File: src/rtl/count_sched_ctrl_pkg.sv
// Shared definitions for the counterMod scheduler: FSM state encoding,
// default timeout sizing and a small index helper.
package count_sched_ctrl_pkg;

    typedef enum logic [2:0] {
        ST_IDLE  = 3'd0,
        ST_CLEAR = 3'd1,
        ST_RUN   = 3'd2,
        ST_DONE  = 3'd3,
        ST_ABORT = 3'd4
    } state_t;

    localparam int TIMEOUT_DEF = 64;
    localparam int TO_W_DEF    = 7;

    // Successor of a requester index in round-robin order.
    function automatic int wrap_inc(input int idx, input int num);
        return (idx + 1 >= num) ? 0 : idx + 1;
    endfunction

endpackage

File: src/rtl/rr_arbiter.sv
// Combinational round-robin picker: the first active request at or after ptr
// (modulo NUM_REQ) wins. The owning controller registers the result.
module rr_arbiter #(
    parameter int NUM_REQ = 4,
    parameter int IDX_W   = $clog2(NUM_REQ)
) (
    input  logic [NUM_REQ-1:0] req,
    input  logic [IDX_W-1:0]   ptr,
    output logic [NUM_REQ-1:0] gnt,
    output logic [IDX_W-1:0]   owner,
    output logic               valid
);

    logic [IDX_W-1:0] idx;

    always_comb begin
        // NOTE: every output gets a default before the search loop so no path
        // leaves a value unassigned, which would otherwise infer a latch.
        gnt   = '0;
        owner = '0;
        valid = 1'b0;
        idx   = '0;
        for (int i = 0; i < NUM_REQ; i++) begin
            idx = IDX_W'((int'(ptr) + i) % NUM_REQ);
            if (!valid && req[idx]) begin
                valid    = 1'b1;
                gnt[idx] = 1'b1;
                owner    = idx;
            end
        end
    end

endmodule

File: src/rtl/count_sched_ctrl.sv
// Shares one counterMod between NUM_REQ requesters: round-robin grant, counter
// clear, run until op_done (or timeout), then a one-cycle done/err to the owner.
module count_sched_ctrl
    import count_sched_ctrl_pkg::*;
#(
    parameter int NUM_REQ = 4,
    parameter int TIMEOUT = TIMEOUT_DEF,
    parameter int TO_W    = TO_W_DEF
) (
    input  logic               clock,
    input  logic               reset,
    input  logic [NUM_REQ-1:0] req,
    output logic [NUM_REQ-1:0] grant,
    output logic [NUM_REQ-1:0] done,
    output logic               err,
    output logic               cnt_clr,
    output logic               cnt_en,
    input  logic               cnt_done,
    output logic               busy
);

    localparam int               IDX_W   = $clog2(NUM_REQ);
    localparam logic [TO_W-1:0]  TO_LAST = TO_W'(TIMEOUT - 1);

    state_t             state;
    logic [IDX_W-1:0]   ptr;
    logic [IDX_W-1:0]   owner;
    logic [TO_W-1:0]    to_cnt;

    logic [NUM_REQ-1:0] arb_gnt;
    logic [IDX_W-1:0]   arb_owner;
    logic               arb_valid;

    rr_arbiter #(
        .NUM_REQ (NUM_REQ),
        .IDX_W   (IDX_W)
    ) u_arb (
        .req   (req),
        .ptr   (ptr),
        .gnt   (arb_gnt),
        .owner (arb_owner),
        .valid (arb_valid)
    );

    // Outputs are set on the transition into the state that owns them, so every
    // output is a flop and nothing combinational reaches a port.
    always_ff @(posedge clock) begin
        // NOTE: all state here uses non-blocking assignments so every flop
        // samples pre-edge values, independent of statement order.
        if (reset) begin
            state   <= ST_IDLE;
            grant   <= '0;
            done    <= '0;
            err     <= 1'b0;
            cnt_clr <= 1'b0;
            cnt_en  <= 1'b0;
            busy    <= 1'b0;
            ptr     <= '0;
            owner   <= '0;
            to_cnt  <= '0;
        end else begin
            case (state)
                ST_IDLE: begin
                    if (arb_valid) begin
                        grant   <= arb_gnt;
                        owner   <= arb_owner;
                        cnt_clr <= 1'b1;
                        busy    <= 1'b1;
                        state   <= ST_CLEAR;
                    end
                end

                ST_CLEAR: begin
                    cnt_clr <= 1'b0;
                    cnt_en  <= 1'b1;
                    to_cnt  <= '0;
                    state   <= ST_RUN;
                end

                ST_RUN: begin
                    if (to_cnt != TO_LAST) begin
                        to_cnt <= to_cnt + TO_W'(1);
                    end
                    // Completion outranks both the timeout and a dropped request.
                    if (cnt_done) begin
                        done   <= grant;
                        err    <= 1'b0;
                        cnt_en <= 1'b0;
                        state  <= ST_DONE;
                    end else if (to_cnt == TO_LAST) begin
                        done   <= grant;
                        err    <= 1'b1;
                        cnt_en <= 1'b0;
                        state  <= ST_DONE;
                    end else if (!req[owner]) begin
                        grant  <= '0;
                        cnt_en <= 1'b0;
                        state  <= ST_ABORT;
                    end
                end

                ST_DONE: begin
                    done  <= '0;
                    err   <= 1'b0;
                    grant <= '0;
                    busy  <= 1'b0;
                    ptr   <= IDX_W'(wrap_inc(int'(owner), NUM_REQ));
                    state <= ST_IDLE;
                end

                ST_ABORT: begin
                    busy  <= 1'b0;
                    ptr   <= IDX_W'(wrap_inc(int'(owner), NUM_REQ));
                    state <= ST_IDLE;
                end

                default: begin
                    grant   <= '0;
                    done    <= '0;
                    err     <= 1'b0;
                    cnt_clr <= 1'b0;
                    cnt_en  <= 1'b0;
                    busy    <= 1'b0;
                    state   <= ST_IDLE;
                end
            endcase
        end
    end

endmodule
File: config.mk
export PLATFORM = asap7
export DESIGN_NAME = count_sched_ctrl
export DESIGN_NICKNAME = d
export VERILOG_FILES = /design/src/rtl/count_sched_ctrl_pkg.sv /design/src/rtl/rr_arbiter.sv /design/src/rtl/count_sched_ctrl.sv
export SDC_FILE = /design/constraint.sdc
export NUM_CORES = 1
export LEC_CHECK = 0
export ABC_AREA = 0
export BUFFER_PORTS_ARGS = -buffer_cell BUFx2_ASAP7_75t_R
export CORE_MARGIN = 0.75
export CORE_UTILIZATION = 30
export CORNER = BC
export CTS_BUF_LIST = BUFx4_ASAP7_75t_R
export DETAILED_ROUTE_END_ITERATION = 12
export SLEW_MARGIN = 25
export SYNTH_ARGS = -nofsm -noshare
export SYNTH_HDL_FRONTEND = slang
export SYNTH_HIERARCHICAL = 1
export SYNTH_MINIMUM_KEEP_SIZE = 0
export SYNTH_SLANG_ARGS = --single-unit
File: constraint.sdc
# times in ps, capacitances in fF
create_clock -name clock -period 500 [get_ports clock]
set_clock_uncertainty 20 [all_clocks]
set_input_delay 150 -clock clock [delete_from_list [all_inputs] [get_ports clock]]
set_output_delay 150 -clock clock [all_outputs]
set_load 5 [all_outputs]
### After elaboration in Yosys (flattened, before gate mapping)

Cells that the tools add are included.

* flip-flop bits (word level): 26
* input port bits: 7
* output and inout port bits: 12
* word-level logic and storage cells: 128

* add/sub/neg operators: 5
* magnitude comparators: 10
* eq/ne operators: 13
* multiplexer cells: 56
* bitwise operators: 8
* reductions and logical operators: 26

Operators by type and width (count)
* 4-bit two-way mux: 10
* 1-bit two-way mux: 19
* 2-bit by 3-bit less-than comparator with 1-bit output (second input constant): 5
* 7-bit one-hot mux with 2 select lines: 1
* 2-bit AND reduction: 7
* 3-bit two-way mux: 4
* 4-bit OR: 3
* 4-bit one-hot mux with 3 select lines: 1
* 1-bit binary-select mux with 2-bit select: 5
* 2-bit two-way mux: 5
* 2-bit inequality test (second input constant): 5
* 3-bit one-hot mux with 3 select lines: 1
* 3-bit OR reduction: 3
* 1-bit demux with 2-bit select: 4
* 2-bit by 1-bit >= comparator with 1-bit output (second input constant): 4
* 4-bit one-hot mux with 2 select lines: 1
* 7-bit by 1-bit adder with 7-bit output (second input constant): 1
* 7-bit by 6-bit == test with 1-bit output (second input constant): 1
* 1-bit logical AND: 7
* 7-bit two-way mux: 1
* 7-bit by 6-bit inequality test with 1-bit output (second input constant): 1
* 3-bit by 2-bit == test with 1-bit output (second input constant): 2
* 1-bit one-hot mux with 2 select lines: 3
* 2-bit OR reduction: 3
* other kinds (14): 21

### Depth between registers and ports, before layout

Gate-level depths: netlist of the first run.

* depth after elaboration: 14
* mapped depth: 8
* gate-level depth less buffers: 7

### Cells and area by module

Netlist of the first run, hierarchy kept.

Modules (own cells, without submodules)
* count_sched_ctrl: instances 1, cells each 169, area each 20.587 µm², seq. area each 7.582 µm²
* rr_arbiter: instances 1, cells each 32, area each 2.945 µm², seq. area each 0.000 µm²

### Worst setup path after synthesis of the first run

Ideal clock, no wire load.

* path type: in2reg
* start: in req[3]
* end: reg grant[0]
* setup time: 15.0 ps
* arrival time: 262.6 ps
* required time: 465.0 ps
* setup slack: 202.4 ps
* stages: 5
* buffers on the path: 0
* cells stage by stage: OR4x1 > AO21x1 > OA211x2 > NAND2x1 > AO21x2

* cells in the longest elaborated chain, start to end: 14
* elaborated cells between the ends (all ways): 32
* classes of those cells: eq/ne (2); mux (20); bitwise (3); reduce/logical (7)

Ends and longest elaborated chain
* start, declared: RTL line count_sched_ctrl.sv:12 `input logic [NUM_REQ-1:0] req,`
* 1-bit binary-select mux with 2-bit select: RTL line rr_arbiter.sv:25 `if (!valid && req[idx]) begin`
* 1-bit two-way mux (implied by the code): RTL line rr_arbiter.sv:25
* 1-bit two-way mux: RTL line rr_arbiter.sv:25
* 1-bit zero test: RTL line rr_arbiter.sv:25
* 1-bit logical AND: RTL line rr_arbiter.sv:25
* 1-bit two-way mux: RTL line rr_arbiter.sv:25
* 1-bit zero test: RTL line rr_arbiter.sv:25
* 1-bit logical AND: RTL line rr_arbiter.sv:25
* 1-bit two-way mux: RTL line rr_arbiter.sv:25
* 1-bit zero test: RTL line rr_arbiter.sv:25
* 1-bit logical AND: RTL line rr_arbiter.sv:25
* 1-bit two-way mux / 4-bit two-way mux (equally long branches): RTL line rr_arbiter.sv:25
* 2-bit inequality test (no source line) / 4-bit two-way mux (equally long branches)
* 5-bit AND reduction (no source line) / 4-bit one-hot mux with 3 select lines (equally long branches)
* end signal, assigned: RTL line count_sched_ctrl.sv:65 `grant <= arb_gnt;`
* end, declared: RTL line count_sched_ctrl.sv:13 `output logic [NUM_REQ-1:0] grant,`

Several ways; a longest one is shown, not always the timed one. The select of a mux whose other input is x is not followed.
A chain may end at the register's enable or synchronous reset.

### Worst setup path in the final report of the first run

* start: reg cnt_clr
* end: out cnt_clr

RTL lines
* start, declared: RTL line count_sched_ctrl.sv:16 `output logic cnt_clr,`
* start signal, assigned: RTL line count_sched_ctrl.sv:55 `cnt_clr <= 1'b0;`
* start signal, assigned: RTL line count_sched_ctrl.sv:67 `cnt_clr <= 1'b1;`
* start signal, assigned: RTL line count_sched_ctrl.sv:74 `cnt_clr <= 1'b0;`

No word-level cell between the ends.

==> results.txt, run 1 <==
----------------------------------------------------
[Synth]
  Cell area after synthesis ... 23.5 µm²
  Post-Synthesis Cells ... 201
  Average cell area after synthesis ... 0.117 µm²
  Number of unique standard cell types used by synthesis ... 31
  Sequential share of the synthesized area ... 0.322
  Number of warning messages in the yosys log ... 33
  Syn nets ... 208
  #FFs+latches synth ... 26

[Layout]
  Area of the multi-input gates ... 13.7 µm²
  Share of post-route cells with drive strength above 1 ... 0.285
  Post-layout nets ... 222
  Finished Cell Area ... 26.3 µm²
  Fin util ... 0.346
  Synth-to-layout area growth ... 11.7%
  Area occupied by registers ... 7.58 µm²
  Number of antenna repair diodes ... 0
  Count of fill cells added during filler insertion ... 419

[Worst setup path]
  Worst r2r path cells ... 5
  CP required ... 330 ps
  CP max-delay cell ... DFFHQNx1_ASAP7_75t_R
  Critical path launch point ... cnt_clr$_SDFFE_PP0P_
  Sum of buffers and inverters on the critical path ... 2
  FF-to-FF setup slack ... 261 ps
  Critical path capture point type ... output port
  Critical path fanouts, max ... 3
  Kind of cell adding the most delay to the critical path ... flip-flops
  Launch point of the worst reg-to-reg path ... state[1]$_SDFFE_PP0P_
  Crit Path Class ... reg2out
  Startpoint class of the critical path ... flop
  Data arrival time of the worst path ... 117 ps
  Levels on crit path ... 2
  Max stage delay on crit path ... 46 ps
  Destination of the worst register-to-register timing path ... grant[3]$_SDFFE_PP0P_
  Ordered cell list for the critical path ... INVx1 > BUFx2

[Route]
  Number of vias per cell ... 5.96
  Antenna Nets Post-Route ... 0
  Vias post-DR ... 1658
  Routed Wire Length ... 402 µm
  Per-cell routed wire length ... 1.45 µm
  Post-route DRC ... 0
  1st-iter DRT viols ... 44
  Total iterations of the first detailed-routing run ... 3

[Floorplanning]
  # IOs ... 19
  Effective utilization at floorplan ... 0.309
  Site Rows ... 32
  Width of the die ... 10.4 µm
  Overall die height ... 10.4 µm
  Core Box Area ... 76.0 µm²
  DIE AREA ... 107 µm²

[Timing]
  Transition time at the pin with the least slew margin ... 75.6 ps
  Final number of hold-violating endpoints ... 0
  Fin Hold WS ... 23.6 ps
  Final setup viols ... 0
  Slew margin rel. ... 0.764
  Setup repair after global routing missed its margin ... false
  Final TNS setup ... 0 ps
  Time the final worst path needs with I/O delays and setup ... 287 ps
  Fraction of the cycle the final worst path needs ... 0.573
  Peak Freq ... 3490 MHz
  Final Max Slew Viols ... 0

[Clocking]
  Later-pin clock latency in the skew report ... 42 ps
  Clock-pin transition on the worst setup and hold timing paths ... 20 ps
  Number of instances resized during post-cts repair ... 0
  Number of buffers inserted during clock tree synthesis ... 3
  Buffers inserted during post-CTS setup optimization ... 0
  Hold buffer count at cts ... 0
  Buffers from clock root to sink, at most ... 2
  Cell at the root of the clock tree ... BUFx4_ASAP7_75t_R
  Number of H-tree levels ... 1
  Number of clock sinks ... 26
  Clock tree from TritonCTS ... built

[Placed design]
  Routability cong. ... 0.536
  Placed standard-cell area ... 25.9 µm²
  Hpwl dp ... 301 µm
  Port Buffer Count ... 18

[Worst hold path]
  Source of the worst hold timing path ... to_cnt[5]$_SDFFE_PP0P_
  Cell depth of the worst min-delay path ... 1
  Worst hold path type ... reg2reg
  Terminating pin of the worst hold path ... to_cnt[5]$_SDFFE_PP0P_

[Power and ir drop]
  Power Density ... 8100 nW/µm²
  Worst vdd ir ... 0.00182 V
  Leakage power figure ... 15.0 nW

[Global route]
  Pin count of the biggest net entering global routing ... 19
  Overflow left after global routing ... 0
  Gr usage total ... 0.0467
  Vias in the first global route ... 1577
  First-pass GRT wire length ... 676 µm

[Flow run]
  Max-cap check violation count ... 0

[Run status]
  Run status ... complete, no violations

----------------------------------------------------
[cell usage after synthesis]
| cell type | number | share of area |
|---|---|---|
| INVx1_ASAP7_75t_R | 30 | 0.056 |
| DFFHQNx1_ASAP7_75t_R | 26 | 0.32 |
| NOR2x1_ASAP7_75t_R | 21 | 0.078 |
| AO21x1_ASAP7_75t_R | 18 | 0.067 |
| OA21x2_ASAP7_75t_R | 14 | 0.061 |
| NAND2x1_ASAP7_75t_R | 13 | 0.048 |
| OR3x1_ASAP7_75t_R | 13 | 0.048 |
| OA211x2_ASAP7_75t_R | 9 | 0.045 |
| BUFx2_ASAP7_75t_R | 7 | 0.022 |
| AND3x1_ASAP7_75t_R | 6 | 0.022 |
| AOI21x1_ASAP7_75t_R | 6 | 0.030 |
| AND2x2_ASAP7_75t_R | 5 | 0.019 |
| AND4x1_ASAP7_75t_R | 4 | 0.017 |
| AO21x2_ASAP7_75t_R | 4 | 0.017 |
| AO32x1_ASAP7_75t_R | 4 | 0.020 |
| AO221x1_ASAP7_75t_R | 3 | 0.019 |
| AOI211x1_ASAP7_75t_R | 2 | 0.015 |
| BUFx6f_ASAP7_75t_R | 2 | 0.012 |
| OR4x1_ASAP7_75t_R | 2 | 0.0087 |
| AO211x2_ASAP7_75t_R | 1 | 0.0099 |
| AO22x1_ASAP7_75t_R | 1 | 0.0056 |
| AOI221x1_ASAP7_75t_R | 1 | 0.0087 |
| INVx2_ASAP7_75t_R | 1 | 0.0025 |
| INVx4_ASAP7_75t_R | 1 | 0.0037 |
| NAND3x1_ASAP7_75t_R | 1 | 0.0068 |
| OA31x2_ASAP7_75t_R | 1 | 0.0093 |
| OAI21x1_ASAP7_75t_R | 1 | 0.0050 |
| OR2x2_ASAP7_75t_R | 1 | 0.0037 |
| OR5x1_ASAP7_75t_R | 1 | 0.0050 |
| XNOR2x2_ASAP7_75t_R | 1 | 0.0068 |
| XOR2x2_ASAP7_75t_R | 1 | 0.0068 |
[through the flow]
stage                     setup WS (ps)  power [mW]  instances
after floorplan                     202       0.168        201
after global placement              174       0.176        274
after detailed placement            173       0.176        274
after CTS                           212       0.214        278
after global routing                209       0.220        278
final                               213       0.213        278
[cells in the final DEF, fill, tap and decap left out, types with 2 or more instances in the layout]
cell                  synthesis  routed
AND4x1_ASAP7_75t_R            4       4
OR4x1_ASAP7_75t_R             2       2
NOR2x1_ASAP7_75t_R           21      21
AO32x1_ASAP7_75t_R            4       4
AO221x1_ASAP7_75t_R           3       3
AO21x2_ASAP7_75t_R            4       4
DFFHQNx1_ASAP7_75t_R         26      26
BUFx4_ASAP7_75t_R             0       3
AND3x1_ASAP7_75t_R            6       6
OA211x2_ASAP7_75t_R           9       9
AOI21x1_ASAP7_75t_R           6       6
OR3x1_ASAP7_75t_R            13      13
OA21x2_ASAP7_75t_R           14      14
NAND2x1_ASAP7_75t_R          13      13
INVx1_ASAP7_75t_R            30      30
AOI211x1_ASAP7_75t_R          2       2
AO21x1_ASAP7_75t_R           18      18
AND2x2_ASAP7_75t_R            5       5
BUFx2_ASAP7_75t_R             7      18
[cell type report]
| class | instances | share of cell area |
|---|---|---|
| multi-input combinational | 134 | 0.521 |
| sequential | 26 | 0.288 |
| tap | 64 | 0.0710 |
| inverter | 32 | 0.0555 |
| timing repair buffer | 18 | 0.0499 |
| clock buffer | 3 | 0.0116 |
| clock inverter | 1 | 0.00277 |
[kinds of logic (layout without fill, tap and decap cells)]
family,Yosys count,after routing,synth area share
AND/OR/NAND/NOR,67,67,0.257
AO/OA/AOI/OAI,65,65,0.311
buffers and inverters,41,54,0.0960
flip-flops,26,26,0.322
XOR/XNOR,2,2,0.0136
[power by group]
| part | internal (mW) | total (mW) | switching, mW |
|---|---|---|---|
| Sequential | 0.0885 | 0.0988 | 0.0103 |
| Combinational | 0.0342 | 0.0735 | 0.0393 |
| Clock | 0.0156 | 0.0405 | 0.0249 |
[per-layer routing]
layer | wire length, µm | vias up | global-route usage
M7 | 0 | - | 0
M1 | - | 717 | -
M4 | 24 | 9 | 0.0182
M6 | 0 | 0 | 0
M3 | 180 | 51 | 0.0861
M2 | 190 | 881 | 0.113
M5 | 6 | 0 | 0.0105
[registers in the layout (all words and copies together) (netlist names)]
signal	cells
to_cnt	7
done	4
grant	4
state	3
owner	2
ptr	2
busy	1
cnt_clr	1
cnt_en	1
err	1
[worst reg2reg max path: cells and delay by family (launching register included)]
family / cells / stage delay, ps
flops: 1 / 68
simple gates: 2 / 67
compound gates: 2 / 50
buf+inv: 1 / 28
[worst max path at each step]
stage | slack (ps) | to
floorplan | 202 | grant[0]$_SDFFE_PP0P_
detailed placement | 173 | grant[2]$_SDFFE_PP0P_
CTS | 212 | cnt_clr
global placement | 174 | to_cnt[2]$_SDFFE_PP0P_
global route | 209 | cnt_clr
finish | 213 | cnt_clr
(Power assumes the default switching activity.)
==> run 2, diff against run 1 <==
--- a/config.mk
+++ b/config.mk
@@ -5,7 +5,7 @@
 export SDC_FILE = /design/constraint.sdc
 export NUM_CORES = 1
 export LEC_CHECK = 0
-export ABC_AREA = 0
+export ABC_AREA = 1
 export BUFFER_PORTS_ARGS = -buffer_cell BUFx2_ASAP7_75t_R
 export CORE_MARGIN = 0.75
 export CORE_UTILIZATION = 30
==> constraint.sdc (replaced) <==
# times in ps, capacitances in fF
create_clock -name clock -period 300 [get_ports clock]
set_clock_uncertainty 20 [all_clocks]
set_input_delay 90 -clock clock [delete_from_list [all_inputs] [get_ports clock]]
set_output_delay 90 -clock clock [all_outputs]
set_load 5 [all_outputs]
==> run 2 against run 1 <==
Utilization decreased by 0.18 points. Setup slack got worse by 190 ps. Global-route usage about the same. Total power increased to 3.1 times the previous value. Count of clock-buffer cells in the layout unchanged. Synthesized area increased by 31%. Critical path depth increased by 11. Register-to-register slack got worse by 240 ps. Hold slack improved by 0.77 ps. Via count increased by 25%. Critical endpoint is now grant[0]$_SDFFE_PP0P_. Largest cell class unchanged.
==> results.txt, run 2 <==
----------------------------------------------------
[Synth]
  #FFs+latches synth ... 26 (unchanged)
  Cell area after synthesis ... 30.7 µm² (was 23.5 µm²)
  Dominant register cell in the synthesized netlist ... DFFHQNx1_ASAP7_75t_R (unchanged)
  Most numerous cell in the Yosys netlist ... NOR2x1_ASAP7_75t_R (was INVx1_ASAP7_75t_R)
  Share of synthesized registers carrying an async set or reset ... 0 (unchanged)
  Area share of the leading cell type in the synthesized netlist ... 0.247 (was 0.322)
  Post-Synthesis Cells ... 263 (was 201)
  Synthesized-area fraction occupied by and/or/nand/nor cells ... 0.390 (was 0.257)
  Adder and majority gate portion of the synthesized area ... 0 (unchanged)
  Xor-xnor portion of the synthesized cell area ... 0.0209 (was 0.0136)
  Number of unique standard cell types used by synthesis ... 26 (was 31)
  Syn nets ... 270 (was 208)
  Fraction of the mapped netlist area in compound gates ... 0.251 (was 0.311)
  Ranking of synthesized cells by instance count ... NOR2x1_ASAP7_75t_R (41), NAND2x1_ASAP7_75t_R (36), INVx1_ASAP7_75t_R (35), DFFHQNx1_ASAP7_75t_R (26), AOI21x1_ASAP7_75t_R (24) (was INVx1_ASAP7_75t_R (30), DFFHQNx1_ASAP7_75t_R (26), NOR2x1_ASAP7_75t_R (21), AO21x1_ASAP7_75t_R (18), OA21x2_ASAP7_75t_R (14))
  Main combinational cell family by area after synthesis ... simple AND/OR/NAND/NOR gates (was compound AO/OA/AOI/OAI gates)
  Sequential share of the synthesized area ... 0.247 (was 0.322)
  Area contributors post-synth ... DFFHQNx1_ASAP7_75t_R (25%), NOR2x1_ASAP7_75t_R (12%), NAND2x1_ASAP7_75t_R (10%), AOI21x1_ASAP7_75t_R (9.1%), OAI21x1_ASAP7_75t_R (7.2%) (was DFFHQNx1_ASAP7_75t_R (32%), NOR2x1_ASAP7_75t_R (7.8%), AO21x1_ASAP7_75t_R (6.7%), OA21x2_ASAP7_75t_R (6.1%), INVx1_ASAP7_75t_R (5.6%))
  Library cell with the largest summed area after synthesis ... DFFHQNx1_ASAP7_75t_R (unchanged)
  Number of warning messages in the yosys log ... 33 (unchanged)
  Average cell area after synthesis ... 0.117 µm² (about the same)

[Layout]
  Finished Cell Area ... 34.7 µm² (was 26.3 µm²)
  Largest registers in the final layout ... to_cnt (7), done (4), grant (4) (unchanged)
  Fin util ... 0.344 (was 0.346)
  Share of post-route cells with drive strength above 1 ... 0.253 (was 0.285)
  Number of flip-flops in the largest register ... 7 (unchanged)
  Largest register by flop count ... to_cnt (unchanged)
  Cell Count, Final, Fillers Out ... 363 (was 278)
  Post-layout nets ... 297 (was 222)
  Commonest non-fill, non-tap cells in the layout ... NOR2x1_ASAP7_75t_R (41), NAND2x1_ASAP7_75t_R (36), INVx1_ASAP7_75t_R (35), DFFHQNx1_ASAP7_75t_R (26), AOI21x1_ASAP7_75t_R (24) (was INVx1_ASAP7_75t_R (30), DFFHQNx1_ASAP7_75t_R (26), NOR2x1_ASAP7_75t_R (21), AO21x1_ASAP7_75t_R (18), BUFx2_ASAP7_75t_R (18))
  Most common library cell in the layout ignoring fill and taps ... NOR2x1_ASAP7_75t_R (was INVx1_ASAP7_75t_R)
  Number of antenna repair diodes ... 0 (unchanged)
  Count of fill cells added during filler insertion ... 515 (was 419)
  Synth-to-layout area growth ... 12.9% (was 11.7%)

[Clocking]
  Number of H-tree levels ... 1 (unchanged)
  Later-pin clock latency in the skew report ... 42 ps (about the same)
  Buffers inserted during post-CTS setup optimization ... 0 (unchanged)
  Buffers from clock root to sink, at most ... 2 (unchanged)
  Hold buffer count at cts ... 0 (unchanged)
  Clock tree from TritonCTS ... built (unchanged)
  Number of clock sinks ... 26 (unchanged)
  Number of buffers inserted during clock tree synthesis ... 3 (unchanged)
  Number of instances resized during post-cts repair ... 0 (unchanged)
  Clock-pin transition on the worst setup and hold timing paths ... 23 ps (was 20 ps)
  Cell at the root of the clock tree ... BUFx4_ASAP7_75t_R (unchanged)

[Global route]
  Gr usage total ... 0.0470 (was 0.0467)
  Vias in the first global route ... 1974 (was 1577)
  Overflow left after global routing ... 0 (unchanged)
  Pin count of the biggest net entering global routing ... 16 (was 19)
  First-pass GRT wire length ... 850 µm (was 676 µm)

[Floorplanning]
  # IOs ... 19 (unchanged)
  Effective utilization at floorplan ... 0.305 (was 0.309)
  Width of the die ... 11.6 µm (was 10.4 µm)
  DIE AREA ... 135 µm² (was 107 µm²)
  Site Rows ... 37 (was 32)
  Overall die height ... 11.6 µm (was 10.4 µm)
  Core Box Area ... 101 µm² (was 76.0 µm²)

[Placed design]
  Placed standard-cell area ... 34.3 µm² (was 25.9 µm²)
  Routability cong. ... 0.558 (was 0.536)
  Number of cells after detailed placement ... 359 (was 274)
  Hpwl dp ... 410 µm (was 301 µm)
  Pre-CTS setup slack ... 4.01 ps (was 173 ps)
  Port Buffer Count ... 18 (unchanged)

[Route]
  Per-cell routed wire length ... 1.36 µm (was 1.45 µm)
  Number of vias per cell ... 5.70 (was 5.96)
  Total iterations of the first detailed-routing run ... 3 (unchanged)
  Antenna Nets Post-Route ... 0 (unchanged)
  1st-iter DRT viols ... 43 (was 44)
  Routed Wire Length ... 494 µm (was 402 µm)
  Post-route DRC ... 0 (unchanged)
  Vias post-DR ... 2068 (was 1658)

[Power and ir drop]
  Worst vdd ir ... 0.00608 V (was 0.00182 V)
  Power Density ... 19000 nW/µm² (was 8100 nW/µm²)
  Post-layout power ... 0.660 mW (was 0.213 mW)
  Leakage power figure ... 21.1 nW (was 15.0 nW)

[Flow run]
  Max-cap check violation count ... 0 (unchanged)

[Worst setup path]
  Sum of buffers and inverters on the critical path ... 3 (was 2)
  Top cell by count, worst path ... NOR2x1_ASAP7_75t_R
  Crit Path Class ... reg2reg (was reg2out)
  Data arrival time of the worst path ... 292 ps (was 117 ps)
  CP max-delay cell ... DFFHQNx1_ASAP7_75t_R (unchanged)
  Kind of cell adding the most delay to the critical path ... simple AND/OR/NAND/NOR gates (was flip-flops)
  Startpoint class of the critical path ... flop (unchanged)
  Critical path fanouts, max ... 8 (was 3)
  Max stage delay on crit path ... 39 ps (was 46 ps)
  Ordered cell list for the critical path ... INVx1 > INVx4 > NOR2x1 > NOR2x1 > NAND2x1 > NAND2x2 > INVx2 > NAND2x1 > NOR3x1 > NOR2x1 > NAND3x1 > OAI21x1 > AOI21x1 (was INVx1 > BUFx2)
  CP required ... 313 ps (was 330 ps)
  Critical path capture point type ... flop (was output port)

[Timing]
  Setup WS post-layout ... 20.9 ps (was 213 ps)
  Final TNS setup ... 0 ps (unchanged)
  Transition time at the pin with the least slew margin ... 69.4 ps (was 75.6 ps)
  Fin Hold WS ... 24.3 ps (was 23.6 ps)
  Setup repair after global routing missed its margin ... false (unchanged)
  Peak Freq ... 3580 MHz
  Final setup viols ... 0 (unchanged)
  Time the final worst path needs with I/O delays and setup ... 279 ps
  Fraction of the cycle the final worst path needs ... 0.930
  Final number of hold-violating endpoints ... 0 (unchanged)
  Final Max Slew Viols ... 0 (unchanged)
  Slew margin rel. ... 0.783 (was 0.764)

[Run status]
  Run status ... complete, no violations (unchanged)

[Worst hold path]
  Worst hold path type ... reg2reg (unchanged)

----------------------------------------------------
## run 2: cell count changes after synthesis, moves of 7 or more
cell / change
AOI21x1_ASAP7_75t_R: +18
NAND2x1_ASAP7_75t_R: +23
NAND3x1_ASAP7_75t_R: +12
NOR2x1_ASAP7_75t_R: +20
OA211x2_ASAP7_75t_R: -7
OAI21x1_ASAP7_75t_R: +18
OR3x1_ASAP7_75t_R: -13
## run 2: final timing paths
check / startpoint / end / slack (ps) / depth (start not counted)
worst max-delay path: ptr[0]$_SDFFE_PP0P_ / grant[0]$_SDFFE_PP0P_ / 21 / 13
worst min-delay path: cnt_en$_SDFFE_PP0P_ / cnt_en$_SDFFE_PP0P_ / 24 / 3
worst max register to register: ptr[0]$_SDFFE_PP0P_ / grant[0]$_SDFFE_PP0P_ / 21 / 13
worst min register to register: cnt_en$_SDFFE_PP0P_ / cnt_en$_SDFFE_PP0P_ / 24 / 3
## run 2: layer usage
metal / routed length [µm] / vias to the layer above / part of all wire / GRT usage
M6: 0 / 0 / 0 / 0
M1: - / 887 / - / -
M2: 211 / 1124 / 0.43 / 0.109
M3: 256 / 46 / 0.52 / 0.0987
M5: 6 / 0 / 0.012 / 0.00614
M7: 0 / - / 0 / 0
M4: 21 / 11 / 0.043 / 0.0130
## run 2: cell type report
class,count,area [µm²],share of cell area
repair buffers,30,2.36,0.0681
clock inverters,1,0.0729,0.00210
flip-flops and latches,26,7.58,0.219
well taps,74,2.16,0.0622
multi-input cells,189,20.3,0.586
clock buffers,3,0.306,0.00883
inverters,40,1.90,0.0546
## run 2: tightest hold or removal path: cells and delay by family, from the launching register on
kind / cells / cell delay [ps]
AO/OA/AOI/OAI: 2 / 12
flip-flops: 1 / 37
buffers and inverters: 1 / 8
## run 2: cells by family (layout without fill, tap and decap cells)
group           count (synthesis)  in the layout
xor+xnor                        4              4
simple gates                  114            114
buf+inv                        48             74
compound gates                 71             71
flops                          26             26
## run 2: power by group
group	switching, mW	internal, mW
Combinational	0.245	0.142
Clock	0.0433	0.0261
Sequential	0.0278	0.176
==> run 3, diff against run 2 <==
--- a/config.mk
+++ b/config.mk
@@ -5,13 +5,14 @@
 export SDC_FILE = /design/constraint.sdc
 export NUM_CORES = 1
 export LEC_CHECK = 0
-export ABC_AREA = 1
+export ABC_CLOCK_PERIOD_IN_PS = 300
 export BUFFER_PORTS_ARGS = -buffer_cell BUFx2_ASAP7_75t_R
 export CORE_MARGIN = 0.75
 export CORE_UTILIZATION = 30
 export CORNER = BC
 export CTS_BUF_LIST = BUFx4_ASAP7_75t_R
 export DETAILED_ROUTE_END_ITERATION = 12
+export SETUP_SLACK_MARGIN = 15.0
 export SLEW_MARGIN = 25
 export SYNTH_ARGS = -nofsm -noshare
 export SYNTH_HDL_FRONTEND = slang
==> run 3 against run 2 <==
Final cell count shrank 23%. Utilization grew 0.32 points. Maximum frequency grew 23%. Sequential share of layout area grew 6.9 points. Count of clock-buffer cells in the layout is the same. Highest routed layer unchanged. Critical path depth shrank 8. Wire length shrank 20%. Non-clock buffer count shrank 10. Combinational power shrank 68%. Largest cell class unchanged.
==> results.txt, run 3 (synthesis gave the netlist of run 1 again) <==
----------------------------------------------------
[Timing]
  Fraction of the cycle the final worst path needs ... 0.759 (was 0.930)
  Peak Freq ... 4390 MHz (was 3580 MHz)
  Time the final worst path needs with I/O delays and setup ... 228 ps (was 279 ps)
  Setup repair after global routing missed its margin ... false (unchanged)
  Transition time at the pin with the least slew margin ... 74.4 ps (was 69.4 ps)
  Slew margin rel. ... 0.767 (was 0.783)
  Setup WS post-layout ... 72.3 ps (was 20.9 ps)
  Final TNS setup ... 0 ps (unchanged)
  Fin Hold WS ... 23.5 ps (was 24.3 ps)
  Final Max Slew Viols ... 0 (unchanged)
  Final setup viols ... 0 (unchanged)
  Final number of hold-violating endpoints ... 0 (unchanged)

[Layout]
  Number of flip-flops in the largest register ... 7 (unchanged)
  Area of the multi-input gates ... 13.7 µm² (was 20.3 µm²)
  Largest register by flop count ... to_cnt (unchanged)
  Commonest non-fill, non-tap cells in the layout ... INVx1_ASAP7_75t_R (30), DFFHQNx1_ASAP7_75t_R (26), NOR2x1_ASAP7_75t_R (21), AO21x1_ASAP7_75t_R (18), BUFx2_ASAP7_75t_R (18) (was NOR2x1_ASAP7_75t_R (41), NAND2x1_ASAP7_75t_R (36), INVx1_ASAP7_75t_R (35), DFFHQNx1_ASAP7_75t_R (26), AOI21x1_ASAP7_75t_R (24))
  Share of post-route cells with drive strength above 1 ... 0.288 (was 0.253)
  Most common library cell in the layout ignoring fill and taps ... INVx1_ASAP7_75t_R (was NOR2x1_ASAP7_75t_R)
  Count of fill cells added during filler insertion ... 389 (was 515)
  Largest registers in the final layout ... to_cnt (7), done (4), grant (4) (unchanged)
  Area occupied by registers ... 7.58 µm² (unchanged)
  Number of antenna repair diodes ... 0 (unchanged)
  Synth-to-layout area growth ... 12.1% (was 12.9%)
  Post-layout nets ... 224 (was 297)

[Clocking]
  Number of clock sinks ... 26 (unchanged)
  Buffers from clock root to sink, at most ... 2 (unchanged)
  Clock tree from TritonCTS ... built (unchanged)
  Hold buffer count at cts ... 0 (unchanged)
  Number of H-tree levels ... 1 (unchanged)
  Cell at the root of the clock tree ... BUFx4_ASAP7_75t_R (unchanged)
  Clock-pin transition on the worst setup and hold timing paths ... 19 ps (was 23 ps)
  Number of buffers inserted during clock tree synthesis ... 3 (unchanged)
  Buffers inserted during post-CTS setup optimization ... 0 (unchanged)
  Number of instances resized during post-cts repair ... 0 (unchanged)
  Later-pin clock latency in the skew report ... 40 ps (was 42 ps)

[Global route]
  Vias in the first global route ... 1583 (was 1974)
  Overflow left after global routing ... 0 (unchanged)
  First-pass GRT wire length ... 676 µm (was 850 µm)
  Gr usage total ... 0.0464 (was 0.0470)
  Pin count of the biggest net entering global routing ... 18 (was 16)

[Power and ir drop]
  Worst vdd ir ... 0.00243 V (was 0.00608 V)
  Leakage power figure ... 15.1 nW (was 21.1 nW)
  Power Density ... 13300 nW/µm² (was 19000 nW/µm²)

[Placed design]
  Routability cong. ... 0.543 (was 0.558)
  Pre-CTS setup slack ... 34.5 ps (was 4.01 ps)
  Port Buffer Count ... 18 (unchanged)
  Hpwl dp ... 302 µm (was 410 µm)

[Worst setup path]
  Crit Path Class ... reg2reg (unchanged)
  Startpoint class of the critical path ... flop (unchanged)
  CP required ... 313 ps (about the same)
  Critical path capture point type ... flop (unchanged)
  Data arrival time of the worst path ... 241 ps (was 292 ps)
  Critical path fanouts, max ... 10 (was 8)

[Route]
  1st-iter DRT viols ... 60 (was 43)
  M4 layer wire length in the routed design ... 30 µm (was 21 µm)
  Highest metal layer with signal wires ... M5 (unchanged)
  Per-cell routed wire length ... 1.42 µm (was 1.36 µm)
  Wire length on M2 ... 174 µm (was 211 µm)
  Vias post-DR ... 1717 (was 2068)
  Antenna Nets Post-Route ... 0 (unchanged)
  Length of routed M3 wiring ... 183 µm (was 256 µm)
  Routed Wire Length ... 397 µm (was 494 µm)
  Post-route DRC ... 0 (unchanged)
  Total iterations of the first detailed-routing run ... 4 (was 3)
  Number of vias per cell ... 6.15 (was 5.70)

[Floorplanning]
  Overall die height ... 10.4 µm (was 11.6 µm)
  Site Rows ... 32 (was 37)
  DIE AREA ... 107 µm² (was 135 µm²)
  Effective utilization at floorplan ... 0.309 (was 0.305)
  # IOs ... 19 (unchanged)
  Width of the die ... 10.4 µm (was 11.6 µm)
  Core Box Area ... 76.0 µm² (was 101 µm²)

[Flow run]
  Max-cap check violation count ... 0 (unchanged)

[Worst hold path]
  Worst hold path type ... reg2reg (unchanged)

[Run status]
  Run status ... complete, no violations (unchanged)

----------------------------------------------------
-- run 3: changes by cell type in the layout (fill, tap and decap cells not counted), moves of 4 or more --
cell	before	now
OR3x1_ASAP7_75t_R	0	13
AND4x1_ASAP7_75t_R	0	4
NOR2x1_ASAP7_75t_R	41	21
AO32x1_ASAP7_75t_R	0	4
OA211x2_ASAP7_75t_R	2	9
BUFx3_ASAP7_75t_R	12	2
NAND2x1_ASAP7_75t_R	36	13
INVx1_ASAP7_75t_R	35	30
AO21x1_ASAP7_75t_R	14	18
OAI21x1_ASAP7_75t_R	19	1
NAND3x1_ASAP7_75t_R	13	1
AOI21x1_ASAP7_75t_R	24	6
AO21x2_ASAP7_75t_R	0	4
-- run 3: area by class of cell --
cell class                 instances  share of cell area
timing repair buffer              20              0.0564
inverter                          32              0.0552
multi-input combinational        134               0.519
clock buffer                       3              0.0116
sequential                        26               0.287
tap                               64              0.0707
-- run 3: worst paths after layout --
check / start / endpoint / slack, ps / depth (start not counted)
setup / recovery: to_cnt[0]$_SDFFE_PP0P_ / grant[3]$_SDFFE_PP0P_ / 72 / 5
hold reg to reg: to_cnt[5]$_SDFFE_PP0P_ / to_cnt[5]$_SDFFE_PP0P_ / 24 / 1
setup reg to reg: to_cnt[0]$_SDFFE_PP0P_ / grant[3]$_SDFFE_PP0P_ / 72 / 5
hold / removal: to_cnt[5]$_SDFFE_PP0P_ / to_cnt[5]$_SDFFE_PP0P_ / 24 / 1
-- run 3: report_power, final --
part	internal, mW	switching [mW]
Sequential	0.148	0.0171
Clock	0.0244	0.0383
Combinational	0.0580	0.0663
Total	0.230	0.122
-- run 3: stage by stage --
step | util | std cells | total power [mW] | cell area, µm²
global route | 0.347 | 279 | 0.363 | 26.4
CTS | 0.347 | 279 | 0.353 | 26.4
finish | 0.347 | 279 | 0.352 | 26.4
floorplan | - | 201 | 0.280 | 23.5
global placement | 0.343 | 276 | 0.294 | 26.1
detailed placement | 0.343 | 276 | 0.294 | 26.1
-- run 3: layer usage --
layer,vias up,GRT usage
M2,916,0.109
M4,12,0.0164
M1,720,-
M6,0,0
M5,0,0.0132
M3,69,0.0870
M7,-,0
-- run 3: worst max-delay path: stages, from the launching register on --
cell and delay [ps]:
DFFHQNx1_ASAP7_75t_R 56, OR5x1_ASAP7_75t_R 45, OA31x2_ASAP7_75t_R 31, OA211x2_ASAP7_75t_R 33, NAND2x1_ASAP7_75t_R 16, AO21x2_ASAP7_75t_R 17
